`src/rtl/rng_address.sv`:
```
// rng_address_out = rng[RNG_BITS-1:0] mod betterNeighborCount by restoring division, one bit per clock; done pulses RNG_BITS edges after start is sampled.
// start is only accepted in IDLE (no queuing); optional busy output when RNG_ADDRESS_BUSY_EN is defined.
module rng_address #(
  parameter int WIDTH    = 16,
  parameter int RNG_BITS = 4
) (
  input  logic             clock,
  input  logic             reset,
  input  logic             start_rng_address,
  input  logic [WIDTH-1:0] betterNeighborCount,
  input  logic [WIDTH-1:0] rng_out_4bit,
  output logic [WIDTH-1:0] rng_address_out,
  output logic             done_rng_address
`ifdef RNG_ADDRESS_BUSY_EN
  ,
  output logic             busy
`endif
);

  localparam int SW = (RNG_BITS > 1) ? $clog2(RNG_BITS) : 1;

  typedef enum logic [1:0] {
    IDLE = 2'd0,
    CALC = 2'd1,
    DONE = 2'd2
  } state_t;

  state_t              state_q, state_d;
  logic [RNG_BITS-1:0] dividend_q, dividend_d;
  logic [WIDTH-1:0]    divisor_q, divisor_d;
  logic [WIDTH-1:0]    rem_q, rem_d;
  logic [SW-1:0]       step_q, step_d;
  logic [WIDTH-1:0]    out_d;
  logic                done_d;
  logic [WIDTH:0]      trial;
  logic [WIDTH:0]      diff;
  logic [WIDTH-1:0]    rem_next;
  logic                unused_bits;

  // Only the low RNG_BITS of the random input and the low WIDTH bits of the difference matter.
  assign unused_bits = ^{rng_out_4bit, diff[WIDTH]};

  always_ff @(posedge clock or posedge reset) begin
    if (reset) begin
      state_q          <= IDLE;
      dividend_q       <= '0;
      divisor_q        <= '0;
      rem_q            <= '0;
      step_q           <= '0;
      rng_address_out  <= '0;
      done_rng_address <= 1'b0;
    end else begin
      state_q          <= state_d;
      dividend_q       <= dividend_d;
      divisor_q        <= divisor_d;
      rem_q            <= rem_d;
      step_q           <= step_d;
      rng_address_out  <= out_d;
      done_rng_address <= done_d;
    end
  end

  always_comb begin
    state_d    = state_q;
    dividend_d = dividend_q;
    divisor_d  = divisor_q;
    rem_d      = rem_q;
    step_d     = step_q;
    out_d      = rng_address_out;
    done_d     = 1'b0;
    // Partial remainder is kept below the divisor, so the shifted trial fits in WIDTH+1 bits.
    trial      = {rem_q, dividend_q[step_q]};
    diff       = trial - {1'b0, divisor_q};
    rem_next   = (trial >= {1'b0, divisor_q}) ? diff[WIDTH-1:0] : trial[WIDTH-1:0];

    case (state_q)
      IDLE: begin
        if (start_rng_address) begin
          dividend_d = rng_out_4bit[RNG_BITS-1:0];
          divisor_d  = betterNeighborCount;
          rem_d      = '0;
          step_d     = SW'(RNG_BITS - 1);
          state_d    = CALC;
        end
      end
      CALC: begin
        rem_d = rem_next;
        if (step_q == '0) begin
          // A zero divisor lets the remainder track the dividend; the result is defined as 0.
          out_d   = (divisor_q == '0) ? '0 : rem_next;
          done_d  = 1'b1;
          state_d = DONE;
        end else begin
          step_d = step_q - SW'(1);
        end
      end
      DONE: begin
        state_d = IDLE;
      end
      default: begin
        state_d = IDLE;
      end
    endcase
  end

`ifdef RNG_ADDRESS_BUSY_EN
  assign busy = (state_q != IDLE);
`endif

endmodule

```
`config.mk`:
```
export PLATFORM = ihp-sg13g2
export DESIGN_NAME = rng_address
export DESIGN_NICKNAME = d
export VERILOG_FILES = /design/src/rtl/rng_address.sv
export SDC_FILE = /design/constraint.sdc
export NUM_CORES = 1
export LEC_CHECK = 0
export BUFFER_PORTS_ARGS = -buffer_cell sg13g2_buf_4
export CAP_MARGIN = 20
export CORE_AREA = 20 20 130 133
export CTS_BUF_LIST = sg13g2_buf_8
export CTS_CLUSTER_SIZE = 8
export DETAILED_ROUTE_END_ITERATION = 8
export DIE_AREA = 0 0 150 153
export MAX_ROUTING_LAYER = Metal4
export PLACE_DENSITY_LB_ADDON = 0.08
export SLEW_MARGIN = 10
export SYNTH_ARGS = -nofsm -noshare
export SYNTH_HDL_FRONTEND = slang
export SYNTH_SLANG_ARGS = --single-unit
```
`constraint.sdc`:
```
create_clock -name clock -period 5.11 [get_ports clock]
set_input_delay 1.022 -clock clock [delete_from_list [all_inputs] [get_ports clock]]
set_output_delay 1.022 -clock clock [all_outputs]
set_load 0.005 [all_outputs]
```
`ihp-sg13g2_excerpts/config.mk`:
```
# From ihp-sg13g2/config.mk (excerpt)
# The design's config.mk overrides what is set with ?=.
export DONT_USE_CELLS += \
sg13g2_lgcp_1 \
sg13g2_sighold \
sg13g2_slgcp_1 \
sg13g2_dfrbp_2
export CORE_MARGIN ?= 17.5
export PLACE_DENSITY ?= 0.65
export MIN_ROUTING_LAYER    ?= Metal2
export MAX_ROUTING_LAYER    ?= Metal5
```
`ihp-sg13g2_excerpts/tech.lef`:
```
# From ihp-sg13g2/lef/sg13g2_tech.lef (excerpt)
LAYER Metal1
  TYPE ROUTING ;
  DIRECTION HORIZONTAL ;
  PITCH 0.42 ;
  WIDTH 0.16 ;
END Metal1
LAYER Metal2
  TYPE ROUTING ;
  DIRECTION VERTICAL ;
  PITCH 0.48 ;
  WIDTH 0.20 ;
END Metal2
LAYER Metal3
  TYPE ROUTING ;
  DIRECTION HORIZONTAL ;
  PITCH 0.42 ;
  WIDTH 0.20 ;
END Metal3
LAYER Metal4
  TYPE ROUTING ;
  DIRECTION VERTICAL ;
  PITCH 0.48 ;
  WIDTH 0.20 ;
END Metal4
LAYER Metal5
  TYPE ROUTING ;
  DIRECTION HORIZONTAL ;
  PITCH 0.42 ;
  WIDTH 0.20 ;
END Metal5
# From ihp-sg13g2/lef/sg13g2_stdcell.lef (excerpt)
SITE CoreSite
  CLASS CORE ;
  SIZE 0.48 BY 3.78 ;
END CoreSite
```
`ihp-sg13g2_excerpts/setRC.tcl`:
```
# From ihp-sg13g2/setRC.tcl (excerpt)
# kohm/um and pF/um, for estimates until the routed wires are extracted.
set_layer_rc -layer Metal2 -resistance 2.53519E-03 -capacitance 1.69121E-04
set_layer_rc -layer Metal3 -resistance 1.54329E-03 -capacitance 1.82832E-04
set_layer_rc -layer Metal4 -resistance 6.31424E-04 -capacitance 1.66454E-04
set_layer_rc -layer Metal5 -resistance 6.84051E-04 -capacitance 8.57431E-05
set_wire_rc -signal -resistance 2.07259E-03 -capacitance 1.73072E-04
set_wire_rc -clock -resistance 2.48603E-03 -capacitance 1.44812E-04
```
`ihp-sg13g2_excerpts/cells.lib`:
```
/* Parts of the Liberty data used for synthesis and timing (excerpt, values as in the source).
   Cells: for some kinds of gate, the type with the most instances after synthesis of run 1. Some
   cells of the worst setup path after synthesis of run 1 are included. Some of that path's arcs
   have their delay table, with only the index points near the path's slews and loads. Of an arc's
   conditions, only those that set its delay on the path are kept. Other cells, attributes and
   tables are omitted. */
/* ihp-sg13g2/lib/sg13g2_stdcell_typ_1p20V_25C.lib */
library (sg13g2_stdcell_typ_1p20V_25C) {
  delay_model : table_lookup;
  capacitive_load_unit (1,pf);
  leakage_power_unit : "1pW";
  time_unit : "1ns";
  voltage_unit : "1V";
  nom_temperature : 25;
  nom_voltage : 1.2;
  operating_conditions (sg13g2_stdcell_typ_1p20V_25C) {
    process : 1;
    temperature : 25;
    voltage : 1.2;
  }
  lu_table_template (TIMING_DELAY_7x7ds1) {
    variable_1 : input_net_transition;
    variable_2 : total_output_net_capacitance;
  }
  cell (sg13g2_buf_1) {
    area : 7.2576;
    pin (X) {
      direction : "output";
      function : "A";
      timing () {
        related_pin : "A";
        timing_sense : positive_unate;
        timing_type : combinational;
        cell_rise (TIMING_DELAY_7x7ds1) {
          index_1 ("0.0966, 0.174, 0.3294");
          index_2 ("0.0234, 0.039, 0.0648, 0.108");
          values ( \
            "0.149228, 0.192875, 0.26469, 0.385024", \
            "0.170779, 0.214343, 0.286279, 0.406452", \
            "0.202704, 0.246186, 0.317797, 0.437829" \
          );
        }
      }
    }
    pin (A) {
      direction : "input";
      capacitance : 0.00226339;
    }
  }
  cell (sg13g2_dfrbpq_1) {
    area : 48.9888;
    cell_leakage_power : 510.516;
    pin (Q) {
      direction : "output";
      function : "IQ";
    }
    pin (CLK) {
      direction : "input";
      capacitance : 0.00276968;
    }
    pin (D) {
      direction : "input";
      capacitance : 0.00141962;
    }
    pin (RESET_B) {
      direction : "input";
      capacitance : 0.00508666;
    }
    ff (IQ,IQN) {
      clear : "RESET_B'";
      clocked_on : "CLK";
      next_state : "D";
    }
  }
  cell (sg13g2_inv_1) {
    area : 5.4432;
    cell_leakage_power : 63.0032;
    pin (Y) {
      direction : "output";
      function : "!(A)";
      timing () {
        related_pin : "A";
        timing_sense : negative_unate;
        timing_type : combinational;
        cell_fall (TIMING_DELAY_7x7ds1) {
          index_1 ("0.0186, 0.0966");
          index_2 ("0.001, 0.0234");
          values ( \
            "0.0198838, 0.0721482", \
            "0.0396842, 0.11785" \
          );
        }
      }
    }
    pin (A) {
      direction : "input";
      capacitance : 0.00286745;
    }
  }
  cell (sg13g2_nand2_1) {
    area : 7.2576;
    cell_leakage_power : 81.2456;
    pin (Y) {
      direction : "output";
      function : "!(A*B)";
      timing () {
        related_pin : "B";
        timing_sense : negative_unate;
        timing_type : combinational;
        cell_fall (TIMING_DELAY_7x7ds1) {
          index_1 ("0.0186, 0.0966, 0.174");
          index_2 ("0.001, 0.0234");
          values ( \
            "0.0350609, 0.128175", \
            "0.0596944, 0.16506", \
            "0.0739712, 0.196359" \
          );
        }
      }
    }
    pin (A) {
      direction : "input";
      capacitance : 0.00288593;
    }
    pin (B) {
      direction : "input";
      capacitance : 0.00297812;
    }
  }
  cell (sg13g2_nor3_1) {
    area : 9.072;
    cell_leakage_power : 95.0841;
    pin (Y) {
      direction : "output";
      function : "!(A+B+C)";
      timing () {
        related_pin : "C";
        timing_sense : negative_unate;
        timing_type : combinational;
        cell_rise (TIMING_DELAY_7x7ds1) {
          index_1 ("0.0186, 0.0966, 0.174");
          index_2 ("0.001, 0.0234, 0.039");
          values ( \
            "0.05497, 0.255903, 0.392517", \
            "0.079928, 0.28532, 0.42247", \
            "0.0963977, 0.315647, 0.452484" \
          );
        }
      }
    }
    pin (A) {
      direction : "input";
      capacitance : 0.00301098;
    }
    pin (B) {
      direction : "input";
      capacitance : 0.00302226;
    }
    pin (C) {
      direction : "input";
      capacitance : 0.00289876;
    }
  }
  cell (sg13g2_o21ai_1) {
    area : 9.072;
    cell_leakage_power : 126.64;
    pin (Y) {
      direction : "output";
      function : "!((A1+A2)*B1)";
      timing () {
        related_pin : "B1";
        timing_sense : negative_unate;
        timing_type : combinational;
        when : "(!A1 * A2)";
        cell_rise (TIMING_DELAY_7x7ds1) {
          index_1 ("0.0186, 0.0966");
          index_2 ("0.001, 0.0234, 0.039");
          values ( \
            "0.0262113, 0.103863, 0.156151", \
            "0.049992, 0.147256, 0.200681" \
          );
        }
      }
    }
    pin (A1) {
      direction : "input";
      capacitance : 0.00337155;
    }
    pin (A2) {
      direction : "input";
      capacitance : 0.0033406;
    }
    pin (B1) {
      direction : "input";
      capacitance : 0.00320963;
    }
  }
}
```
; Yosys cells after proc, flatten, opt, wreduce, memory -nomap -nowiden
; Cells that the tools add are included.
[word_totals]
word_cells = 38
ff_bits = 57
[op_classes]
reduce_logical = 9
mux = 14
n_eq_ne = 4
addsub = 2
n_lt_le_gt_ge = 2
[ops]
columns = op, n
row1 = two-way mux 16 bit, 3
row2 = one-hot mux 16 bit (2 select lines), 1
row3 = >= comparator 17 x 16 -> 1 bit, 1
row4 = logical NOT 16 bit, 1
row5 = subtractor 16 bit, 1
row6 = two-way mux 2 bit, 4
row7 = one-hot mux 2 bit (2 select lines), 2
row8 = AND reduction 2 bit, 4
row9 = "!= test 2 bit, second input constant", 3
row10 = logical NOT 2 bit, 2
row11 = "< comparator 2 x 3 -> 1 bit, second input constant", 1
row12 = two-way mux 1 bit, 3
row13 = AND reduction 3 bit, 1
row14 = binary-select mux 1 bit (select 2 bit), 1
row15 = "== test 2 x 1 -> 1 bit, second input constant", 1
row16 = nonzero test 2 bit, 1
row17 = "subtractor 2 x 1 -> 2 bit, second input constant", 1

; Longest topological paths before layout
; Gate-level depths: netlist of run 1.
[depth]
ltp_word = 5
mapped_depth = 13
mapped_depth_nobuf = 10

; Least setup slack after synthesis of run 1
; OpenSTA, ideal clock, no wires.
[synth_timing]
path_kind = input -> register
start = input start_rng_address
end = register divisor_q[0]
arrival_ns = 1.706
required_time_ns = 4.980
path_buffers = 2
slack_ns = 3.273
cell_stages = 6
cell_sequence = inv_1 -> nor3_1 -> buf_1 -> buf_1 -> nand2_1 -> o21ai_1
[synth_between]
elab_chain_cells = 1
[synth_lines]
columns = item, line_no
row1 = from (decl), 9  ; input logic start_rng_address,
row2 = AND reduction 2 bit (no line), n/a
row3 = to (signal assigned), 55  ; divisor_q <= divisor_d;
row4 = to (decl), 30  ; logic [WIDTH-1:0] divisor_q, divisor_d;
; No other way between the ends.
; A chain may end at the register's enable or synchronous reset.

; Final worst setup path of run 1
[layout_timing]
start = register step_q[1]
end = register rng_address_out[6]
[layout_between]
elab_chain_cells = 5
word_cells_on_any_way = 8
[layout_lines]
columns = item, line_no
row1 = from (decl), 32  ; logic [SW-1:0] step_q, step_d;
row2 = from (signal assigned), 57  ; step_q <= step_d;
row3 = binary-select mux 1 bit (select 2 bit), 72  ; trial = {rem_q, dividend_q[step_q]};
row4 = two-way mux 1 bit (not written as such), 72
row5 = subtractor 16 bit / >= comparator 17 x 16 -> 1 bit (equally long branches), "73, 74"
row6 = two-way mux 16 bit, 74  ; rem_next = (trial >= {1'b0, divisor_q}) ? diff[WIDTH-1:0] : trial[WIDTH-1:0];
row7 = two-way mux 16 bit, 90  ; out_d = (divisor_q == '0) ? '0 : rem_next;
row8 = to (signal assigned), 58  ; rng_address_out <= out_d;
row9 = to (decl), 12  ; output logic [WIDTH-1:0] rng_address_out,
; Several ways; a longest one is shown, not always the timed one. The select of a mux whose other input is x is not followed.

; Cells and area after synthesis of run 1, for the excerpt's cell types
[synth_cells_by_type]
columns = lib_cell, n, area_um2
row1 = nand2_1, 66, 479.0
row2 = dfrbpq_1, 57, 2792.4
row3 = o21ai_1, 54, 489.9
row4 = inv_1, 24, 130.6
row5 = nor3_1, 20, 181.4
row6 = buf_1, 15, 108.9
row7 = other types (33), 211, 2572.6
row8 = all cells, 447, 6754.8

; Worst setup path after synthesis of run 1, arc by arc
; OpenSTA, ideal clock, no wires.
[synth_path_start]
path_kind = input -> register
port_arrival_ns = 1.0220
[synth_arcs]
columns = lib_cell, pins, edges, input_transition_ns, fanout, load_cap_pF, arc_delay_ns
row1 = inv_1, A->Y, rise->fall, 0.0000, 1, 0.0028, 0.0189
row2 = nor3_1, C->Y, fall->rise, 0.0121, 3, 0.0075, 0.1111
row3 = buf_1, A->X, rise->rise, 0.1335, 10, 0.0482, 0.2286
row4 = buf_1, A->X, rise->rise, 0.2039, 10, 0.0348, 0.2089
row5 = nand2_1, B->Y, rise->fall, 0.1508, 1, 0.0031, 0.0808
row6 = o21ai_1, B1->Y, fall->rise, 0.0460, 1, 0.0014, 0.0361
[synth_capture]
arrival_ns = 1.7065
required_time_ns = 4.9799
slack_ns = 3.2734

==> reports/results.txt, run 1 <==
Placed cells = 480
First-pass GRT wire length = 19.9 mm
# rows = 29
Post-CTS setup repair buffer count = 0
Leakage = 0.327 uW
WP data arrival = 2.22 ns
DIE WIDTH = 150 um
DR WL/cell = 24.6 um
Die Height = 153 um
# diodes = 0
Critical path endpoint category = register
Largest net degree at the start of global routing = 17
Number of hold buffers added after CTS = 0
Pwr dens = 294 nW/um^2
Max cap viols = 0
Clock share of power = 0.173
Crit path max-delay cell type = o21ai_1
Failing checks = fanout limit
Setup TNS = 0 ns
Number of I/O port buffers = 39
Fill cell count = 611
Endpoints failing setup = 0
Relative slew slack = 0.821
Post-route ant nets = 0
Worst slew pin tran = 0.449 ns
Netlist Area Pre-Place = 6760 um^2
Crit Path Category = register to register
Switching share of power = 0.331
Syn Area/Cell = 15.1 um^2
DP Area = 7070 um^2
Syn nets = 482
Synth Register Bits = 57
Vias in the first global route = 3211
DR vias/cell = 6.32
Post-route cell area = 7500 um^2
Placer Congestion = 0.609
DP Wirelength = 9.63 mm
Layout cell share with drive strength beyond 1 = 0.141
P&R area growth vs syn = 11.1%
Synthesis Warnings = 1
Tapcells = 0
Resized cells post-CTS = 0
Core ar. = 12000 um^2
Worst R2R Setup Slack = 2.98 ns
Fmax = 470 MHz
Post-route minimum period = 2.13 ns
Number of buffers created by CTS = 17
Starting Density = 0.563
Htree depth = 4
Startpoint types = register
Layout net count = 534
Final worst-path cycle share = 0.416
Worst VDD drop = 2.63 mV
Synth cell types = 39
Hold WC Path Type = register to register
Clock Path Buffers = 2
Max-fanout violation count = 1
Sequential power share = 0.446
Synth Flop Type = dfrbpq_1
Post-Layout Cell Count = 504
Register area share after synthesis = 0.413
Clock sinks = 57
Worst path max stage delay = 0.24 ns
Gr usage total = 0.106
Hold Slack = 0.286 ns
Post-route clock skew = 0.00453 ns
Total gr overflow = 0
# IOs = 52
DRC Markers = 0
Worst-path clk slew = 0.03 ns
Status = complete, but fails checks
CP max FO = 7
WP data required = 5.20 ns
Final Hold Violating Endpoints = 0
CTS tree = done
Die ar. = 23000 um^2
Critical path, cell by cell = mux2_2 -> nor3_1 -> nor4_1 -> nor4_2 -> nor4_2 -> o21ai_1 -> a21oi_2 -> buf_1 -> and3_1 -> xnor2_1 -> o21ai_1
Worst skew pair latency = 0.23 ns
Power Internal = 1470 uW
1st-iter DRT viols = 229
Sw power = 731 uW
Pins Over Slew Limit = 0
Comb power frac = 0.381
Post-layout util = 0.626
Gate Count Post-Synth = 447
Initial antenna violation count = 0
Drt total wl = 12.4 mm
Pre-antenna DRT Iters = 4
RSZ-0062 raised after global routing = false
Root Buffer = buf_8
DR vias = 3186
## cells by family (layout without fill, tap and decap cells)
kind of cell | count (synthesis) | after routing | synth area share
simple gates | 198 | 198 | 0.266
buf+inv | 60 | 117 | 0.0894
compound gates | 91 | 91 | 0.132
mux | 19 | 19 | 0.0516
xor+xnor | 22 | 22 | 0.0473
flops | 57 | 57 | 0.413
## power by group through the flow
stage               Combinational, uW  Sequential, uW  Clock, uW
finish                            840             984        382
global route                      932            1000        413
CTS                               840             985        390
detailed placement                833             990          0
global placement                  814             987          0
floorplan                         725             927          0
## worst paths after layout
| path | startpoint | endpoint | cells past startpoint |
|---|---|---|---|
| worst min-delay path | rng_address_out[11]$_DFFE_PP0P_ | rng_address_out[11]$_DFFE_PP0P_ | 2 |
| max in group asynchronous | reset | rng_address_out[12]$_DFFE_PP0P_ | 6 |
| min in group asynchronous | reset | dividend_q[1]$_DFFE_PP0P_ | 2 |
| worst max-delay path | step_q[1]$_DFFE_PP0P_ | rng_address_out[6]$_DFFE_PP0P_ | 11 |
| worst max register to register | step_q[1]$_DFFE_PP0P_ | rng_address_out[6]$_DFFE_PP0P_ | 11 |
| worst min register to register | rng_address_out[11]$_DFFE_PP0P_ | rng_address_out[11]$_DFFE_PP0P_ | 2 |
## cell usage in the layout (no fill, tap or decap), types with 4 or more instances in the layout
master	Yosys	layout
a21o_1	11	11
nand4_1	7	7
nor4_1	11	11
buf_1	15	29
inv_1	24	31
and3_1	4	4
nor2_1	20	20
a22oi_1	6	6
xor2_1	6	6
mux2_1	17	17
nor2b_1	10	10
dfrbpq_1	57	57
xnor2_1	16	16
nand2b_1	12	12
buf_8	7	17
nor4_2	4	4
and2_1	4	4
nand2_1	66	66
nor3_1	20	20
buf_4	6	39
nand3_1	25	25
a21oi_1	17	17
o21ai_1	54	54
## critical path: cells and delay by family, from the launching register on
kind	cells	cell delay, ns
compound gates	3	0.53
flops	1	0.22
xor+xnor	1	0.11
buf+inv	1	0.18
mux	1	0.22
simple gates	5	0.74
## flip-flops by register name (all words and copies together), names as in the netlist
| register | cells |
|---|---|
| divisor_q | 16 |
| rem_q | 16 |
| rng_address_out | 16 |
| dividend_q | 4 |
| state_q | 2 |
| step_q | 2 |
| done_rng_address | 1 |
## synth_stat cells, types with 12 or more instances
library cell  number  area share
a21oi_1           17       0.023
o21ai_1           54       0.073
buf_1             15       0.016
dfrbpq_1          57        0.41
nor3_1            20       0.027
xnor2_1           16       0.034
inv_1             24       0.019
nor2_1            20       0.021
nand2_1           66       0.071
nand3_1           25       0.034
mux2_1            17       0.046
nand2b_1          12       0.016
## area by class of cell
| cell class | instances | area [um^2] | share of cell area |
|---|---|---|---|
| Timing Repair Buffer | 68 | 777 | 0.103 |
| Clock buffer | 17 | 401 | 0.0534 |
| Multi-Input combinational cell | 330 | 3360 | 0.448 |
| Clock inverter | 7 | 38.1 | 0.00508 |
| Sequential cell | 57 | 2790 | 0.372 |
| Inverter | 25 | 138 | 0.0184 |
## per-layer routing
metal | track usage | wire (um)
Metal2 | 0.196 | 6460
Metal4 | 0 | 627
Metal3 | 0.118 | 5300
Metal5 | - | 0
## through the flow
step	power, uW	setup slack, ns
3_3_place_gp	1800	2.78
4_1_cts	2210	2.96
2_1_floorplan	1650	2.88
6_report	2210	2.98
3_5_place_dp	1820	2.76
5_1_grt	2350	2.78
Note: power is estimated with default switching activity, not from simulation.
==> run 2: changes to the inputs <==
==> constraint.sdc (replaced) <==
create_clock -name clock -period 2.2 [get_ports clock]
set_input_delay 0.44 -clock clock [delete_from_list [all_inputs] [get_ports clock]]
set_output_delay 0.44 -clock clock [all_outputs]
set_load 0.005 [all_outputs]
==> run 2 against run 1 <==
The flow still finishes with violations (fanout limit). Via count is 5.3% higher. Non-clock buffer count is 8 higher. Flip-flop and latch count stayed put. Global-route usage is 0.40 points higher. Sequential share of layout area is 0.53 points lower. Sequential power is 130% higher. Setup slack worse by 2.8 ns. Register-to-register slack worse by 2.8 ns. Worst hold slack worse by 0.0032 ns. Clock power is 130% higher. Core utilization is 0.91 points higher. Critical path type unchanged. Largest cell class unchanged. Highest routed layer unchanged.
==> reports/results.txt, run 2 (same netlist as run 1, synthesis figures left out) <==
Status = complete, but fails checks (unchanged)
Failing checks = fanout limit (unchanged)
DR vias = 3356 (was 3186)
Pwr dens = 683 nW/um^2 (was 294 nW/um^2)
Post-route minimum period = 2.05 ns (was 2.13 ns)
Max cap viols = 0 (unchanged)
Placer Congestion = 0.611 (was 0.609)
Commonest non-fill, non-tap cells in the layout = 66 x nand2_1, 57 x dfrbpq_1, 54 x o21ai_1, 40 x buf_4, 33 x buf_1 (was 66 x nand2_1, 57 x dfrbpq_1, 54 x o21ai_1, 39 x buf_4, 31 x inv_1)
Tapcells = 0 (unchanged)
Hold WC Path Type = register to register (unchanged)
Worst skew pair latency = 0.22 ns (was 0.23 ns)
Root Buffer = buf_8 (unchanged)
DP Wirelength = 9.89 mm (was 9.63 mm)
Setup ws final = 0.150 ns (was 2.98 ns)
# diodes = 0 (unchanged)
Reg-to-reg startpoint = step_q[1]$_DFFE_PP0P_ (unchanged)
Hold path cells = 2 (unchanged)
Post-route ant nets = 0 (unchanged)
Fmax = 488 MHz (was 470 MHz)
Worst slew pin tran = 0.550 ns (was 0.449 ns)
Setup TNS = 0 ns (unchanged)
Die ar. = 23000 um^2 (unchanged)
Layout net count = 542 (was 534)
Die Height = 153 um (unchanged)
Post-route cell area = 7610 um^2 (was 7500 um^2)
CP max FO = 8 (was 7)
WP data arrival = 2.14 ns (was 2.22 ns)
FF-to-FF End = rng_address_out[2]$_DFFE_PP0P_ (was rng_address_out[6]$_DFFE_PP0P_)
Startpoint types = register (unchanged)
Relative slew slack = 0.781 (was 0.821)
Number of buffers created by CTS = 17 (unchanged)
Post-route clock skew = 0.00411 ns (was 0.00453 ns)
DR WL/cell = 25.2 um (was 24.6 um)
Hold endpoint = rng_address_out[11]$_DFFE_PP0P_ (unchanged)
Max-fanout violation count = 1 (unchanged)
Critical path endpoint category = register (unchanged)
Post-Place Setup Slack = 0.122 ns (was 2.76 ns)
Worst R2R Setup Slack = 0.15 ns (was 2.98 ns)
Vias in the first global route = 3296 (was 3211)
Largest net degree at the start of global routing = 17 (unchanged)
Leakage = 0.320 uW (was 0.327 uW)
First-pass GRT wire length = 20.8 mm (was 19.9 mm)
Total gr overflow = 0 (unchanged)
Layout cell share with drive strength beyond 1 = 0.152 (was 0.141)
Worst VDD drop = 5.49 mV (was 2.63 mV)
Pins Over Slew Limit = 0 (unchanged)
Number of hold buffers added after CTS = 0 (unchanged)
Gr usage total = 0.110 (was 0.106)
Core ar. = 12000 um^2 (unchanged)
Final worst-path cycle share = 0.932 (was 0.416)
Clock sinks = 57 (unchanged)
CTS tree = done (unchanged)
# IOs = 52 (unchanged)
DIE WIDTH = 150 um (unchanged)
Hold Crit Start = rng_address_out[11]$_DFFE_PP0P_ (unchanged)
P&R area growth vs syn = 12.7% (was 11.1%)
# rows = 29 (unchanged)
Number of I/O port buffers = 39 (unchanged)
WP data required = 2.29 ns (was 5.20 ns)
DRC Markers = 0 (unchanged)
Crit Path Category = register to register (unchanged)
Worst r2r path cells = 13 (was 11)
Initial antenna violation count = 0 (unchanged)
RSZ-0062 raised after global routing = false (unchanged)
Regs by FF count = divisor_q (16), rem_q (16), rng_address_out (16) (unchanged)
Drt total wl = 12.9 mm (was 12.4 mm)
Final Hold Violating Endpoints = 0 (unchanged)
DR vias/cell = 6.55 (was 6.32)
Endpoints failing setup = 0 (unchanged)
Pre-antenna DRT Iters = 4 (unchanged)
Starting Density = 0.563 (unchanged)
1st-iter DRT viols = 245 (was 229)
Placed cells = 484 (was 480)
Commonest non-fill, non-tap cell in the layout = nand2_1 (unchanged)
Clock Path Buffers = 2 (unchanged)
Worst-path clk slew = 0.03 ns (about the same)
Total power = 5200 uW (was 2210 uW)
Htree depth = 4 (unchanged)
DP Area = 7120 um^2 (was 7070 um^2)
Post-Layout Cell Count = 512 (was 504)
run 2: area by class of cell:
class                   count  area [um^2]
fillers                   629         4380
multi-input cells         330         3380
flip-flops and latches     57         2790
repair buffers             76          862
clock buffers              17          401
inverters                  25          138
clock inverters             7         38.1
run 2: routing by layer:
metal   global-route usage  wire length [um]  vias to the layer above
Metal3               0.126              5560                      114
Metal5                   -                 0                        -
Metal4             0.00178               540                        0
Metal2               0.198              6820                     1539
Metal1                   -                 -                     1703
run 2: worst max path at each step:
stage                                      from                              to  cells past startpoint
after CTS                 step_q[1]$_DFFE_PP0P_  rng_address_out[2]$_DFFE_PP0P_                     12
after global placement    step_q[1]$_DFFE_PP0P_  rng_address_out[2]$_DFFE_PP0P_                     12
after global routing       rem_q[7]$_DFFE_PP0P_  rng_address_out[2]$_DFFE_PP0P_                     13
after floorplan            rem_q[7]$_DFFE_PP0P_           rem_q[14]$_DFFE_PP0P_                     13
after detailed placement  step_q[1]$_DFFE_PP0P_  rng_address_out[2]$_DFFE_PP0P_                     12
final                     step_q[1]$_DFFE_PP0P_  rng_address_out[2]$_DFFE_PP0P_                     13
run 2: report_power, final:
part	switching, uW	internal [uW]
clock network	312	570
registers	288	2010
logic	1150	875
total	1750	3460
run 2: timing repair:
action	CTS	global route
setup buffers	0	4
resized for setup	0	3
endpoints found under the setup margin	0	16
run 2: worst max-delay path, cell delays in order, from the launching register on:
cell and delay, ns:
dfrbpq_1 0.23, mux2_2 0.22, nor3_1 0.26, nor4_2 0.12, nor4_2 0.17, nor4_2 0.11, o21ai_1 0.12, buf_2 0.12
a21oi_2 0.12, buf_8 0.13, buf_1 0.08, nand2_1 0.05, xnor2_1 0.10, o21ai_1 0.10
run 2: stage by stage:
step | util | hold slack (ns)
after floorplan | - | 0.270
after global placement | 0.593 | 0.276
after detailed placement | 0.593 | 0.279
after CTS | 0.630 | 0.286
after global routing | 0.635 | 0.299
final | 0.635 | 0.283
==> run 3: changes to the inputs <==
--- a/config.mk
+++ b/config.mk
@@ -7,11 +7,11 @@
 export LEC_CHECK = 0
 export BUFFER_PORTS_ARGS = -buffer_cell sg13g2_buf_4
 export CAP_MARGIN = 20
-export CORE_AREA = 20 20 130 133
+export CORE_AREA = 20 20 144 147
 export CTS_BUF_LIST = sg13g2_buf_8
 export CTS_CLUSTER_SIZE = 8
 export DETAILED_ROUTE_END_ITERATION = 8
-export DIE_AREA = 0 0 150 153
+export DIE_AREA = 0 0 164 167
 export MAX_ROUTING_LAYER = Metal4
 export PLACE_DENSITY_LB_ADDON = 0.08
 export SLEW_MARGIN = 10
==> run 3 against run 2 <==
The run still ends with fanout limit unresolved. Core utilization is 13 points lower. Final area fell by 0.33%. Non-clock buffer count rose by 1. Critical path depth is 2 lower. Maximum frequency is 0.70% higher. Combinational power decreased by 2%. Die area is 19% higher. Power decreased by 1.0%. Largest cell class unchanged.
==> reports/results.txt, run 3 (same netlist as run 1, synthesis figures left out) <==
Status = complete, but fails checks (unchanged)
Failing checks = fanout limit (unchanged)
Endpoints failing setup = 0 (unchanged)
Hold Slack = 0.280 ns (was 0.283 ns)
CP max FO = 8 (unchanged)
Drt total wl = 12.9 mm (about the same)
Hold WC Path Type = register to register (unchanged)
Post-route clock skew = 0.00326 ns (was 0.00411 ns)
Commonest non-fill, non-tap cell in the layout = nand2_1 (unchanged)
Gr usage total = 0.0934 (was 0.110)
Layout cell share with drive strength beyond 1 = 0.148 (was 0.152)
Pins Over Slew Limit = 0 (unchanged)
First-pass GRT wire length = 21.0 mm (was 20.8 mm)
DR vias/cell = 6.18 (was 6.55)
WP data arrival = 2.14 ns (about the same)
Worst path max stage delay = 0.24 ns (was 0.26 ns)
Clock sinks = 57 (unchanged)
Metal2 wire length = 6.38 mm (was 6.82 mm)
RSZ-0062 raised after global routing = false (unchanged)
Max-fanout violation count = 1 (unchanged)
Crit path max-delay cell type = a21o_2 (was nor3_1)
Die Height = 167 um (was 153 um)
Commonest non-fill, non-tap cells in the layout = 66 x nand2_1, 57 x dfrbpq_1, 54 x o21ai_1, 39 x buf_4, 35 x buf_1 (was 66 x nand2_1, 57 x dfrbpq_1, 54 x o21ai_1, 40 x buf_4, 33 x buf_1)
Total gr overflow = 0 (unchanged)
Startpoint types = register (unchanged)
CTS tree = done (unchanged)
Total power = 5150 uW (was 5200 uW)
Metal4 WL = 263 um (was 540 um)
Vias in the first global route = 3353 (was 3296)
Relative slew slack = 0.780 (was 0.781)
DR vias = 3168 (was 3356)
Worst skew pair latency = 0.22 ns (about the same)
Post-route ant nets = 0 (unchanged)
Crit Path Category = register to register (unchanged)
Final Hold Violating Endpoints = 0 (unchanged)
DP Area = 7110 um^2 (was 7120 um^2)
Post-route cell area = 7590 um^2 (was 7610 um^2)
Worst VDD drop = 12.7 mV (was 5.49 mV)
WP data required = 2.30 ns (was 2.29 ns)
1st-iter DRT viols = 122 (was 245)
Setup ws final = 0.164 ns (was 0.150 ns)
Final worst-path cycle share = 0.925 (was 0.932)
Metal3 Wirelength = 6.29 mm (was 5.56 mm)
Regs by FF count = divisor_q (16), rem_q (16), rng_address_out (16) (unchanged)
Pwr dens = 679 nW/um^2 (was 683 nW/um^2)
Critical path endpoint category = register (unchanged)
Placer Congestion = 0.609 (was 0.611)
Die ar. = 27400 um^2 (was 23000 um^2)
Layout net count = 543 (was 542)
Setup TNS = 0 ns (unchanged)
Tapcells = 0 (unchanged)
Critical path, cell by cell = mux2_2 -> nor3_1 -> nor4_2 -> nor4_2 -> nor4_2 -> o21ai_1 -> a21o_2 -> buf_1 -> nor3_1 -> nand3_1 -> nand3_1 (was mux2_2 -> nor3_1 -> nor4_2 -> nor4_2 -> nor4_2 -> o21ai_1 -> buf_2 -> a21oi_2 -> buf_8 -> buf_1 -> nand2_1 -> xnor2_1 -> o21ai_1)
Largest net degree at the start of global routing = 17 (unchanged)
# diodes = 0 (unchanged)
DIE WIDTH = 164 um (was 150 um)
Fmax = 491 MHz (was 488 MHz)
Number of hold buffers added after CTS = 0 (unchanged)
Post-route minimum period = 2.04 ns (was 2.05 ns)
Worst-path clk slew = 0.03 ns (about the same)
Root Buffer = buf_8 (unchanged)
Starting Density = 0.451 (was 0.563)
DRC Markers = 0 (unchanged)
Number of I/O port buffers = 39 (unchanged)
# rows = 32 (was 29)
Leakage = 0.500 uW (was 0.320 uW)
Initial antenna violation count = 0 (unchanged)
DR WL/cell = 25.2 um (about the same)
Clock Path Buffers = 2 (unchanged)
P&R area growth vs syn = 12.3% (was 12.7%)
Most used cell, CP = nor4_2 (unchanged)
DP Wirelength = 10.1 mm (was 9.89 mm)
Htree depth = 4 (unchanged)
Number of buffers created by CTS = 17 (unchanged)
Core ar. = 15000 um^2 (was 12000 um^2)
Max cap viols = 0 (unchanged)
Worst slew pin tran = 0.551 ns (was 0.550 ns)
Pre-antenna DRT Iters = 4 (unchanged)
# IOs = 52 (unchanged)
Post-Place Setup Slack = 0.132 ns (was 0.122 ns)
[run 3: changes by cell type in the layout (fill, tap and decap cells not counted), sizes merged]
cell,previous run,this run
buf,93,94
[run 3: worst max-delay path, delay by kind of cell, from the launching register on]
family	cells	cell delay, ns
simple gates	7	0.84
flops	1	0.22
mux	1	0.21
compound gates	2	0.47
buf+inv	1	0.18
[run 3: timing repair]
item	4_1_cts	5_1_grt
setup buffers	0	3
resized for setup	0	2
endpoints found under the setup margin	0	11
[run 3: layout make-up]
class	instances	area (um^2)
fillers	889	7390
multi-input cells	330	3370
flip-flops and latches	57	2790
repair buffers	77	847
clock buffers	17	401
inverters	25	138
clock inverters	7	38.1
[run 3: worst paths after layout]
kind	start	endpoint	slack [ns]	cells past startpoint
setup / recovery	step_q[1]$_DFFE_PP0P_	rng_address_out[8]$_DFFE_PP0P_	0.16	11
hold / removal	rng_address_out[6]$_DFFE_PP0P_	rng_address_out[6]$_DFFE_PP0P_	0.28	2
setup reg to reg	step_q[1]$_DFFE_PP0P_	rng_address_out[8]$_DFFE_PP0P_	0.16	11
hold reg to reg	rng_address_out[6]$_DFFE_PP0P_	rng_address_out[6]$_DFFE_PP0P_	0.28	2
max in group asynchronous	reset	rem_q[0]$_DFFE_PP0P_	1.15	4
min in group asynchronous	reset	rng_address_out[1]$_DFFE_PP0P_	0.57	2
[run 3: layer usage]
layer	GRT usage	up-vias	part of all wire
Metal3	0.120	42	0.49
Metal2	0.152	1425	0.49
Metal5	-	-	0
Metal4	0.000811	0	0.020
Metal1	-	1701	-
[run 3: per-stage QoR]
stage	instances	util
3_5_place_dp	486	0.475
3_3_place_gp	486	0.475
4_1_cts	510	0.504
6_report	513	0.507
2_1_floorplan	447	-
5_1_grt	513	0.507
[run 3: power breakdown]
| part | total [uW] | switching, uW | internal, uW |
|---|---|---|---|
| registers | 2290 | 277 | 2010 |
| logic | 1970 | 1110 | 865 |
| clock network | 888 | 318 | 570 |
